===== config.mk =====
export PLATFORM = ihp-sg13g2
export DESIGN_NAME = light_sep_stream_flat
export DESIGN_NICKNAME = d
export VERILOG_FILES = /design/src/rtl/light_sep_stream_if.sv /design/src/rtl/light_sep_stream.sv /design/src/flat_wrapper.sv
export SDC_FILE = /design/constraint.sdc
export NUM_CORES = 1
export LEC_CHECK = 0
export ABC_AREA = 1
export ABC_CLOCK_PERIOD_IN_PS = 4600
export BUFFER_PORTS_ARGS = -buffer_cell sg13g2_buf_4
export CAP_MARGIN = 20
export CORE_MARGIN = 22
export CORE_UTILIZATION = 50
export CTS_BUF_LIST = sg13g2_buf_4 sg13g2_buf_8 sg13g2_buf_16
export DETAILED_ROUTE_END_ITERATION = 6
export PLACE_DENSITY = 0.7
export SLEW_MARGIN = 20
export SYNTH_ARGS = -nofsm -noshare
export SYNTH_HDL_FRONTEND = slang
export SYNTH_SLANG_ARGS = --single-unit

===== constraint.sdc =====
create_clock -name clk -period 4.6 [get_ports clk]
set_input_delay 0.92 -clock clk [delete_from_list [all_inputs] [get_ports clk]]
set_output_delay 0.92 -clock clk [all_outputs]
set_load 0.01 [all_outputs]

===== src/rtl/light_sep_stream_if.sv =====
// Bundles the APB control/status port and the pixel in/out stream of light_sep_stream.
// Latency: none; this file only declares the wiring.
// Backpressure: none; PREADY is tied high and the pixel stream cannot be stalled.
interface light_sep_stream_if #(
    parameter int Amba_Word       = 32,
    parameter int Amba_Addr_Depth = 8,
    parameter int PixelPrecision  = 8,
    parameter int Channels        = 3
);
    logic                               PSEL;
    logic                               PENABLE;
    logic                               PWRITE;
    logic [Amba_Addr_Depth-1:0]         PADDR;
    logic [Amba_Word-1:0]               PWDATA;
    logic [Amba_Word-1:0]               PRDATA;
    logic                               PREADY;
    logic [Channels*PixelPrecision-1:0] ImInput;
    logic                               ImValid;
    logic [Channels*PixelPrecision-1:0] ImOutput;
    logic                               ImOutValid;
    logic                               FrameDone;

    modport master (
        output PSEL, PENABLE, PWRITE, PADDR, PWDATA, ImInput, ImValid,
        input  PRDATA, PREADY, ImOutput, ImOutValid, FrameDone
    );

    modport slave (
        input  PSEL, PENABLE, PWRITE, PADDR, PWDATA, ImInput, ImValid,
        output PRDATA, PREADY, ImOutput, ImOutValid, FrameDone
    );
endinterface


===== src/rtl/light_sep_stream.sv =====
// Per-channel threshold light separator with APB registers and per-frame light counters.
// Latency: ImValid to ImOutValid is 2 cycles (compare stage, output stage); APB has no wait states.
// Backpressure: none; one pixel per cycle is accepted while in RUN, pixels outside RUN are dropped.
module light_sep_stream #(
    parameter int Amba_Word       = 32,
    parameter int Amba_Addr_Depth = 8,
    parameter int PixelPrecision  = 8,
    parameter int Channels        = 3
) (
    input  logic               clk,
    input  logic               rst,
    light_sep_stream_if.slave  bus
);
    localparam int PP = PixelPrecision;
    localparam logic [1:0] ST_IDLE = 2'd0;
    localparam logic [1:0] ST_RUN  = 2'd1;
    localparam logic [1:0] ST_DONE = 2'd2;
    localparam logic [Amba_Word-1:0] CNT_MAX = '1;
    localparam logic [Amba_Word-1:0] CNT_ONE = {{(Amba_Word-1){1'b0}}, 1'b1};

    logic [1:0]              state;
    logic [1:0]              mode;
    logic [1:0]              sh_mode;
    logic [Amba_Word-1:0]    frame_len;
    logic [Amba_Word-1:0]    pix_cnt;
    logic [Amba_Word-1:0]    thresh    [Channels];
    logic [Amba_Word-1:0]    light_cnt [Channels];
    logic [PP-1:0]           sh_thresh [Channels];
    logic                    done;

    logic [31:0]             widx;
    logic                    wr_en, rd_en, wr_ctrl, wr_status;
    logic                    start, abort, done_clr;
    logic [1:0]              mode_nxt;
    logic                    accept;
    logic [Channels-1:0]     light_now;
    logic [Amba_Word-1:0]    pix_nxt;
    logic [Amba_Word-1:0]    rdata;
    logic                    unused_addr;

    logic                    s1_vld;
    logic [Channels*PP-1:0]  s1_pix;
    logic [Channels-1:0]     s1_light;
    logic [1:0]              s1_mode;
    logic [Channels*PP-1:0]  out_nxt;

    // Word index of the register; the two byte-lane bits carry no meaning.
    assign widx        = 32'(bus.PADDR[Amba_Addr_Depth-1:2]);
    assign unused_addr = ^bus.PADDR[1:0];

    assign wr_en     = bus.PSEL & bus.PENABLE & bus.PWRITE;
    assign rd_en     = bus.PSEL & bus.PENABLE & ~bus.PWRITE;
    assign wr_ctrl   = wr_en && (widx == 32'd0);
    assign wr_status = wr_en && (widx == 32'd2);
    assign start     = wr_ctrl & bus.PWDATA[0];
    assign abort     = wr_ctrl & bus.PWDATA[3];
    assign done_clr  = wr_status & bus.PWDATA[1];
    // A CTRL write that carries start also carries the mode the frame should use.
    assign mode_nxt  = wr_ctrl ? bus.PWDATA[2:1] : mode;
    assign accept    = (state == ST_RUN) && bus.ImValid && !abort;
    assign pix_nxt   = (pix_cnt == CNT_MAX) ? pix_cnt : pix_cnt + CNT_ONE;

    // Per-channel light decision against the thresholds frozen at start.
    always_comb begin
        light_now = '0;
        for (int c = 0; c < Channels; c++) begin
            light_now[c] = bus.ImInput[c*PP +: PP] >= sh_thresh[c];
        end
    end

    // Software-writable configuration registers.
    always_ff @(posedge clk or negedge rst) begin
        if (!rst) begin
            mode      <= '0;
            frame_len <= '0;
            for (int c = 0; c < Channels; c++) thresh[c] <= '0;
        end else if (wr_en) begin
            if (widx == 32'd0) mode <= bus.PWDATA[2:1];
            if (widx == 32'd1) frame_len <= bus.PWDATA;
            for (int c = 0; c < Channels; c++) begin
                if (widx == 32'(4 + c)) thresh[c] <= bus.PWDATA;
            end
        end
    end

    // Frame FSM, shadow configuration, saturating pixel/light counters and done flag.
    always_ff @(posedge clk or negedge rst) begin
        if (!rst) begin
            state   <= ST_IDLE;
            done    <= 1'b0;
            pix_cnt <= '0;
            sh_mode <= '0;
            for (int c = 0; c < Channels; c++) begin
                light_cnt[c] <= '0;
                sh_thresh[c] <= '0;
            end
        end else begin
            case (state)
                ST_IDLE, ST_DONE: begin
                    if (start && !abort) begin
                        sh_mode <= mode_nxt;
                        pix_cnt <= '0;
                        for (int c = 0; c < Channels; c++) begin
                            sh_thresh[c] <= thresh[c][PP-1:0];
                            light_cnt[c] <= '0;
                        end
                        if (frame_len == '0) begin
                            state <= ST_DONE;
                            done  <= 1'b1;
                        end else begin
                            state <= ST_RUN;
                            done  <= 1'b0;
                        end
                    end else if (state == ST_DONE && done_clr) begin
                        state <= ST_IDLE;
                        done  <= 1'b0;
                    end
                end
                ST_RUN: begin
                    if (abort) begin
                        state <= ST_IDLE;
                    end else if (accept) begin
                        pix_cnt <= pix_nxt;
                        for (int c = 0; c < Channels; c++) begin
                            if (light_now[c] && light_cnt[c] != CNT_MAX)
                                light_cnt[c] <= light_cnt[c] + CNT_ONE;
                        end
                        if (pix_nxt == frame_len) begin
                            state <= ST_DONE;
                            done  <= 1'b1;
                        end
                    end
                end
                default: state <= ST_IDLE;
            endcase
        end
    end

    // Stage 1: capture the accepted pixel, its light mask and the frame's mode.
    always_ff @(posedge clk or negedge rst) begin
        if (!rst) begin
            s1_vld   <= 1'b0;
            s1_pix   <= '0;
            s1_light <= '0;
            s1_mode  <= '0;
        end else begin
            s1_vld   <= accept;
            s1_pix   <= bus.ImInput;
            s1_light <= light_now;
            s1_mode  <= sh_mode;
        end
    end

    // Apply the selected mask/binarise/invert function per component.
    always_comb begin
        out_nxt = '0;
        for (int c = 0; c < Channels; c++) begin
            case (s1_mode)
                2'd0:    out_nxt[c*PP +: PP] = s1_pix[c*PP +: PP] & {PP{s1_light[c]}};
                2'd1:    out_nxt[c*PP +: PP] = {PP{s1_light[c]}};
                2'd2:    out_nxt[c*PP +: PP] = ~s1_pix[c*PP +: PP] & {PP{~s1_light[c]}};
                default: out_nxt[c*PP +: PP] = s1_pix[c*PP +: PP];
            endcase
        end
    end

    // Stage 2: registered output, forced to zero when no pixel is valid.
    always_ff @(posedge clk or negedge rst) begin
        if (!rst) begin
            bus.ImOutValid <= 1'b0;
            bus.ImOutput   <= '0;
        end else begin
            bus.ImOutValid <= s1_vld;
            bus.ImOutput   <= s1_vld ? out_nxt : '0;
        end
    end

    // APB read mux: live register value during a read access phase, zero otherwise.
    always_comb begin
        rdata = '0;
        if (rd_en) begin
            case (widx)
                32'd0:   rdata = {{(Amba_Word-3){1'b0}}, mode, 1'b0};
                32'd1:   rdata = frame_len;
                32'd2:   rdata = {{(Amba_Word-2){1'b0}}, done, state == ST_RUN};
                32'd3:   rdata = pix_cnt;
                default: rdata = '0;
            endcase
            for (int c = 0; c < Channels; c++) begin
                if (widx == 32'(4 + c))  rdata = thresh[c];
                if (widx == 32'(16 + c)) rdata = light_cnt[c];
            end
        end
    end

    assign bus.PRDATA    = rdata;
    assign bus.PREADY    = 1'b1;
    assign bus.FrameDone = done;
endmodule


===== src/flat_wrapper.sv =====
// flat-port wrapper written by rule: the top's interface ports become plain ports
module light_sep_stream_flat 
#(
    parameter int Amba_Word       = 32,
    parameter int Amba_Addr_Depth = 8,
    parameter int PixelPrecision  = 8,
    parameter int Channels        = 3
)
  (clk, rst, bus_PSEL, bus_PENABLE, bus_PWRITE, bus_PADDR, bus_PWDATA, bus_ImInput, bus_ImValid, bus_PRDATA, bus_PREADY, bus_ImOutput, bus_ImOutValid, bus_FrameDone);
  light_sep_stream_if #(.Amba_Word(Amba_Word), .Amba_Addr_Depth(Amba_Addr_Depth), .PixelPrecision(PixelPrecision), .Channels(Channels)) bus_i ();
  input  logic clk;
  input  logic rst;
  input wire logic [$bits(bus_i.PSEL)-1:0] bus_PSEL;
  input wire logic [$bits(bus_i.PENABLE)-1:0] bus_PENABLE;
  input wire logic [$bits(bus_i.PWRITE)-1:0] bus_PWRITE;
  input wire logic [$bits(bus_i.PADDR)-1:0] bus_PADDR;
  input wire logic [$bits(bus_i.PWDATA)-1:0] bus_PWDATA;
  input wire logic [$bits(bus_i.ImInput)-1:0] bus_ImInput;
  input wire logic [$bits(bus_i.ImValid)-1:0] bus_ImValid;
  output wire logic [$bits(bus_i.PRDATA)-1:0] bus_PRDATA;
  output wire logic [$bits(bus_i.PREADY)-1:0] bus_PREADY;
  output wire logic [$bits(bus_i.ImOutput)-1:0] bus_ImOutput;
  output wire logic [$bits(bus_i.ImOutValid)-1:0] bus_ImOutValid;
  output wire logic [$bits(bus_i.FrameDone)-1:0] bus_FrameDone;
  assign bus_i.PSEL = bus_PSEL;
  assign bus_i.PENABLE = bus_PENABLE;
  assign bus_i.PWRITE = bus_PWRITE;
  assign bus_i.PADDR = bus_PADDR;
  assign bus_i.PWDATA = bus_PWDATA;
  assign bus_i.ImInput = bus_ImInput;
  assign bus_i.ImValid = bus_ImValid;
  assign bus_PRDATA = bus_i.PRDATA;
  assign bus_PREADY = bus_i.PREADY;
  assign bus_ImOutput = bus_i.ImOutput;
  assign bus_ImOutValid = bus_i.ImOutValid;
  assign bus_FrameDone = bus_i.FrameDone;
  light_sep_stream #(.Amba_Word(Amba_Word), .Amba_Addr_Depth(Amba_Addr_Depth), .PixelPrecision(PixelPrecision), .Channels(Channels)) u_core (.clk(clk), .rst(rst), .bus(bus_i));
endmodule

==> impl_metrics.csv, run 1 <==
group,metric,value,unit
run_status,outcome,"finished, final reports clean",
final_layout,finish.utilization,55.25,%
synth,synth_compound_area_share,12.09,%
die,core,0.06836,mm2
cts,cts_root_buffer,"buf_8",
route,detail_route.iter0.violations,1042,
sta,final_max_slew_viol_count,0,
placement,post_placement_setup_slack,605.2,ps
sta,period_share,88.37,%
power,max-vdd-ir-drop,0.005816,V
critical_path,worst-path-max-fanout,8,
cts,cts_resized,0,
critical_path,worstReg2RegStart,"u_core.light_cnt[0]",
cts,clkLatencyLatePin,340,ps
critical_path,crit_path_start_kind,"flip-flop",
route,antenna_violating_nets_left,0,
cts,cts_tree,"done",
route,vias_per_cell,6.604,
die,starting_density_of_the_core,50.28,%
synth,ys_warn_count,1,
sta,worst_slew_margin_rel,71.98,%
cts,htree_levels,3,
sta,clock.fmax,246.0,MHz
cts,tritoncts.num_buffers,52,
global_routing,grt_pass1_vias,15980,
synth,yosys.area_share.xor_xnor,1.816,%
critical_path,reg2reg_slack,530,ps
route,vias,16490,
placement,placement.cell_area,0.03537,mm2
hold_path,timing.hold.worst_path_depth,0,
cts,clk_pin_slew_worst_paths,30,ps
cts,postCtsHoldBufs,0,
final_layout,layout-area-overhead-vs-synth,9.871,%
die,top_level_ports,129,
synth,syn_nets,2357,
final_layout,fillerInstances,3707,
synth,dominantRegCellSynth,"dfrbpq_1",
final_layout,layout.cell_area.non_filler,0.03776,mm2
sta,setup_viol,0,
power,power_dens_cells,204.6,mW/mm2
sta,tightest_slew,702.6,ps
synth,mappedNetlistArea,0.03437,mm2
placement,place.detailed.hpwl,60460,um
final_layout,fin_nets,2563,
final_layout,antennaDiodeCount,0,
synth,netlist_instances,2287,
run,cap_violations,0,
synth,postSynthRegisterBits,342,
power,power.total,7.727,mW
synth,synth_sequential_area_ratio,48.75,%
sta,hold_fails_final_rpt,0,
synth,synth.avg_cell_area,15.03,um2
global_routing,globalRoute.totalOverflow,0,
sta,setup_slack,534.8,ps
sta,grt_setup_unrepaired,"false",
critical_path,worstSetupPathType,"flip-flop to flip-flop",
die,die-height,306.2,um
die,fp.dieArea,0.09375,mm2
die,floorplan.die.width,306.2,um
critical_path,timing.critical_path.slowest_cell_delay,260,ps
synth,post_synth_mux_area_share,0.7391,%
hold_path,min_from,"u_core.sh_mode[1]",
sta,fanout_violations,0,
route,drc_errors,0,
die,tap-cell-count,0,
cts,numClockSinks,342,
placement,buffer_ports.inserted,125,
die,core.rowCount,69,
cts,post-cts-setup-buffer-count,0,
route,metal4_length,5161,um
critical_path,reg2reg_depth,30,
placement,gp_routability_congestion,0.5241,
synth,synthSimpleGateAreaFrac,26.16,%
critical_path,arrival,4280,ps
critical_path,crit-reg2reg-capture,"u_core.light_cnt[14]",
route,route.metal3.wl,33110,um
synth,post-synth-top-area-cell,"dfrbpq_1",
global_routing,grt_start_max_net_pins,9,
synth,synth.top_cells.by_area,"dfrbpq_1 (49%), nand2_1 (10%), o21ai_1 (5.8%)",
route,detail_route.wirelength,76450,um
global_routing,gr-usage-all-layers,10.54,%
synth,post_synth_num_cell_types,35,
synth,dominant_combinational_cell_family_by_area_after_synthesis,"simple AND/OR/NAND/NOR gates",
power,power.static_leakage,2137,nW
sta,setup_tns,0,ps
hold_path,min-delay-path-class,"flip-flop to flip-flop",
global_routing,antenna_violations_before_repair,0,
hold_path,whs_endpoint,"u_core.s1_mode[1]",
sta,finClkSkew,19.04,ps
synth,synth_top_area_share,48.75,%
critical_path,crit_slowest_cell,"nand4_1",
cts,clock_path_buffers,3,
sta,post_layout_min_period,4065,ps
route,metal2_length,38040,um
global_routing,global_route_wire_length_before_repair,116200,um
critical_path,endpoint_kind,"flip-flop",
route,drtPass1Iterations,5,
route,drt-wirelength-per-cell,30.62,um
final_layout,final_layout_size_suffix_gt1_share,13.58,%
critical_path,required,4810,ps
-- cells in the final DEF, fill, tap and decap left out, drive strengths merged, types with 3 or more instances in the layout --
cell	instances
and3	3
nand4	18
nor2	129
nor3	83
xor2	6
mux2	14
and4	6
nand2b	21
o21ai	221
a21oi	98
a221oi	29
xnor2	37
nor2b	49
buf	402
nor4	9
a22oi	77
dfrbpq	342
inv	205
nand3	151
nand2	589
and2	5
-- worst max path at each step --
| stage | from | endpoint | slack (ps) | cells past startpoint |
|---|---|---|---|---|
| final | u_core.light_cnt[0] | u_core.light_cnt[14] | 530 | 30 |
| after global routing | u_core.light_cnt[0] | u_core.light_cnt[14] | 120 | 30 |
| after CTS | u_core.light_cnt[0] | u_core.light_cnt[14] | 560 | 30 |
| after detailed placement | u_core.light_cnt[0] | u_core.light_cnt[14] | 610 | 30 |
| after global placement | u_core.light_cnt[0] | u_core.light_cnt[10] | 690 | 30 |
| after floorplan | u_core.light_cnt[0] | u_core.light_cnt[29] | 1640 | 35 |
-- worst max-delay path: cells and delay by family, from the launching register on --
family / cells / cell delay, ps
simple gates: 27 / 3160
buf+inv: 3 / 530
flops: 1 / 230
-- kinds of logic (layout without fill, tap and decap cells) --
group / Yosys count / after routing
and+or+nand+nor: 1065 / 1065
DFF: 342 / 342
AOI/OAI and AO/OA: 425 / 425
muxes: 14 / 14
buffers and inverters: 397 / 607
other: 1 / 1
xor gates and xnor gates: 43 / 43
-- per-layer routing --
layer   vias to the layer above  share of wire [%]  track usage (%)
Metal4                       24                6.8            1.088
Metal3                      645                 43            16.30
Metal2                     7649                 50            25.88
Metal5                        -               0.18                0
Metal1                     8173                  -                -
-- registers in the layout (all words and copies together), names as in the netlist --
| register | count |
|---|---|
| u_core.state | 2 |
| u_core.sh_thresh | 24 |
| u_core.s1_vld | 1 |
| u_core.frame_len | 32 |
| u_core.pix_cnt | 32 |
| u_core.light_cnt | 96 |
| u_core.thresh | 96 |
| u_core.s1_pix | 24 |
| u_core.s1_mode | 2 |
| u_core.sh_mode | 2 |
| u_core.mode | 2 |
| u_core.bus.ImOutValid | 1 |
| u_core.bus.FrameDone | 1 |
| u_core.bus.ImOutput | 24 |
| u_core.s1_light | 3 |
-- final cells by class --
cell class | count | area (um2) | area share [%]
Timing Repair Buffer | 345 | 3453 | 9.143
Tie cell | 1 | 7.258 | 0.01922
Multi-Input combinational cell | 1547 | 14030 | 37.15
Clock inverter | 1 | 7.258 | 0.01922
Inverter | 204 | 1125 | 2.979
Clock buffer | 57 | 2390 | 6.327
Sequential cell | 342 | 16750 | 44.36
-- through the flow --
| stage | cells | hold WS, ps |
|---|---|---|
| after floorplan | 2287 | 192.8 |
| after global placement | 2439 | 198.6 |
| after detailed placement | 2439 | 204.2 |
| after CTS | 2497 | 208.7 |
| after global routing | 2497 | 217.1 |
| final | 2497 | 209.9 |
-- cells in the mapped netlist (5+ instances only) --
master,number
nand2_1,496
dfrbpq_1,342
o21ai_1,221
inv_1,200
nand3_1,151
buf_1,125
nor2_1,123
a21oi_1,97
nand2_2,93
a22oi_1,77
nor3_1,75
buf_8,43
xnor2_1,37
nor2b_2,32
a221oi_1,29
nand2b_1,21
nand4_1,18
nor2b_1,17
mux2_1,14
buf_4,9
nor4_1,9
buf_2,8
nor3_2,8
buf_16,7
and4_1,6
nor2_2,6
xor2_1,6
and2_1,5
-- where the power goes --
group / internal (mW) / switching [mW]
clock network: 1.65 / 0.892
registers: 4.33 / 0.158
logic: 0.271 / 0.418
Power figures use the tool's default switching activity.
==> inputs of run 2 (changes only) <==
Settings changed: PLACE_DENSITY 0.7 to unset, PLACE_DENSITY_LB_ADDON set to 0.05.
==> run 2 against run 1 <==
  * Setup slack better by 110 ps
  * Die area stayed put
  * Total power is 0.45% higher
  * Utilization hardly changed
  * Cell area hardly changed
  * Cell count hardly changed
  * Highest routed layer unchanged
==> impl_metrics.csv, run 2 (same netlist as run 1, synthesis figures left out) <==
group,metric,value,unit
global_routing,gr-usage-all-layers,11.21,%
placement,buffer_ports.inserted,125,
route,detail_route.iter0.violations,1142,
die,die-height,306.2,um
critical_path,path_depth,31,
cts,numClockSinks,342,
route,drt-wirelength-per-cell,32.68,um
final_layout,finish.utilization,55.25,%
sta,finalHoldWorstSlack,206.3,ps
final_layout,fillerInstances,3795,
route,vias_per_cell,6.616,
critical_path,reg2reg_depth,31,
cts,clk_pin_slew_worst_paths,30,ps
hold_path,min-delay-path-class,"flip-flop to flip-flop",
route,antenna_violating_nets_left,0,
sta,clock.fmax,253.1,MHz
die,core,0.06836,mm2
placement,place_inst,2441,
route,vias,16530,
run,cap_violations,0,
final_layout,antennaDiodeCount,0,
sta,finClkSkew,9.261,ps
cts,clock_path_buffers,3,
global_routing,global_route_wire_length_before_repair,121300,um
final_layout,layout.cell_area.non_filler,0.03776,mm2
critical_path,crit_path_start_kind,"flip-flop",
critical_path,worst-path-max-fanout,8,
die,tap-cell-count,0,
sta,setup_viol,0,
critical_path,path_buf_inv,3,
cts,clkLatencyLatePin,330,ps
die,fp.dieArea,0.09375,mm2
critical_path,cpMostUsedCell,"nand2_1",
die,top_level_ports,129,
final_layout,final_cell_count_no_fill,2499,
cts,tritoncts.num_buffers,52,
critical_path,arrival,4160,ps
placement,gp_routability_congestion,0.5122,
sta,fanout_violations,0,
power,power_dens_cells,205.6,mW/mm2
sta,period_share,85.90,%
power,power.static_leakage,2121,nW
critical_path,reg2reg_slack,650,ps
sta,setup_tns,0,ps
final_layout,layout_commonest_cell,"nand2_1",
final_layout,mostFrequentLayoutCells,"nand2_1 (496), dfrbpq_1 (342), o21ai_1 (221)",
die,starting_density_of_the_core,50.28,%
sta,grt_setup_unrepaired,"false",
global_routing,grt_start_max_net_pins,9,
critical_path,worstSetupStartpoint,"u_core.light_cnt[0]",
critical_path,cp_top_family,"simple AND/OR/NAND/NOR gates",
route,drc_errors,0,
power,max-vdd-ir-drop,0.02099,V
global_routing,grt_pass1_vias,16030,
final_layout,layout-area-overhead-vs-synth,9.866,%
critical_path,crit_end,"u_core.light_cnt[19]",
critical_path,crit-reg2reg-capture,"u_core.light_cnt[19]",
placement,placement.cell_area,0.03537,mm2
global_routing,globalRoute.totalOverflow,0,
placement,place.detailed.hpwl,64760,um
final_layout,largest_registers,"u_core.light_cnt x96, u_core.thresh x96",
critical_path,required,4810,ps
sta,hold_fails_final_rpt,0,
final_layout,fin_nets,2565,
sta,worst_slew_margin_rel,65.24,%
die,core.rowCount,69,
critical_path,endpoint_kind,"flip-flop",
cts,postCtsHoldBufs,0,
run_status,outcome,"finished, final reports clean",
sta,post_layout_min_period,3951,ps
die,floorplan.die.width,306.2,um
cts,cts_tree,"done",
cts,cts_root_buffer,"buf_8",
global_routing,antenna_violations_before_repair,1,
cts,post-cts-setup-buffer-count,0,
sta,final_max_slew_viol_count,0,
cts,cts_resized,0,
route,detail_route.wirelength,81670,um
final_layout,final_layout_size_suffix_gt1_share,13.41,%
critical_path,worstSetupPathType,"flip-flop to flip-flop",
sta,tightest_slew,871.5,ps
critical_path,crit_slowest_cell,"nand4_1",
critical_path,timing.critical_path.slowest_cell_delay,270,ps
cts,htree_levels,3,
critical_path,worstReg2RegStart,"u_core.light_cnt[0]",
route,drtPass1Iterations,5,
-- run 2: worst min-delay path by stage --
| stage | slack, ps | end | cells after the start | start |
|---|---|---|---|---|
| after detailed placement | 200 | u_core.s1_mode[1] | 0 | u_core.sh_mode[1] |
| after global routing | 210 | u_core.bus.ImOutValid | 0 | u_core.s1_vld |
| after CTS | 200 | u_core.bus.ImOutValid | 0 | u_core.s1_vld |
| final | 210 | u_core.s1_mode[1] | 0 | u_core.sh_mode[1] |
| after floorplan | 190 | u_core.s1_mode[0] | 0 | u_core.sh_mode[0] |
| after global placement | 200 | u_core.bus.ImOutValid | 0 | u_core.s1_vld |
-- run 2: power breakdown --
group	switching (mW)	internal, mW
registers	0.158	4.33
logic	0.438	0.271
clock network	0.907	1.65
-- run 2: stage by stage --
stage / setup slack (ps) / power [mW]
after floorplan: 1638 / 4.995
after global placement: 745.2 / 5.203
after detailed placement: 646.7 / 5.219
after CTS: 619.0 / 7.757
after global routing: 215.6 / 7.972
final: 648.5 / 7.762
-- run 2: area by class of cell --
| cell class | count | area (um2) | area share (%) |
|---|---|---|---|
| clock inverter | 1 | 7.258 | 0.01922 |
| inverter | 204 | 1125 | 2.979 |
| sequential | 342 | 16750 | 44.37 |
| clock buffer | 57 | 2390 | 6.328 |
| timing repair buffer | 347 | 3451 | 9.139 |
| multi-input combinational | 1547 | 14030 | 37.15 |
| tie | 1 | 7.258 | 0.01922 |
-- run 2: routing by layer --
metal   part of all wire (%)  routed length, um  global-route usage (%)  vias to the layer above
Metal5                 0.061                 50                       0                        -
Metal4                   5.6               4607                  0.5807                        9
Metal3                    42              34540                   16.72                      523
Metal2                    52              42480                   28.89                     7829
Metal1                     -                  -                       -                     8172
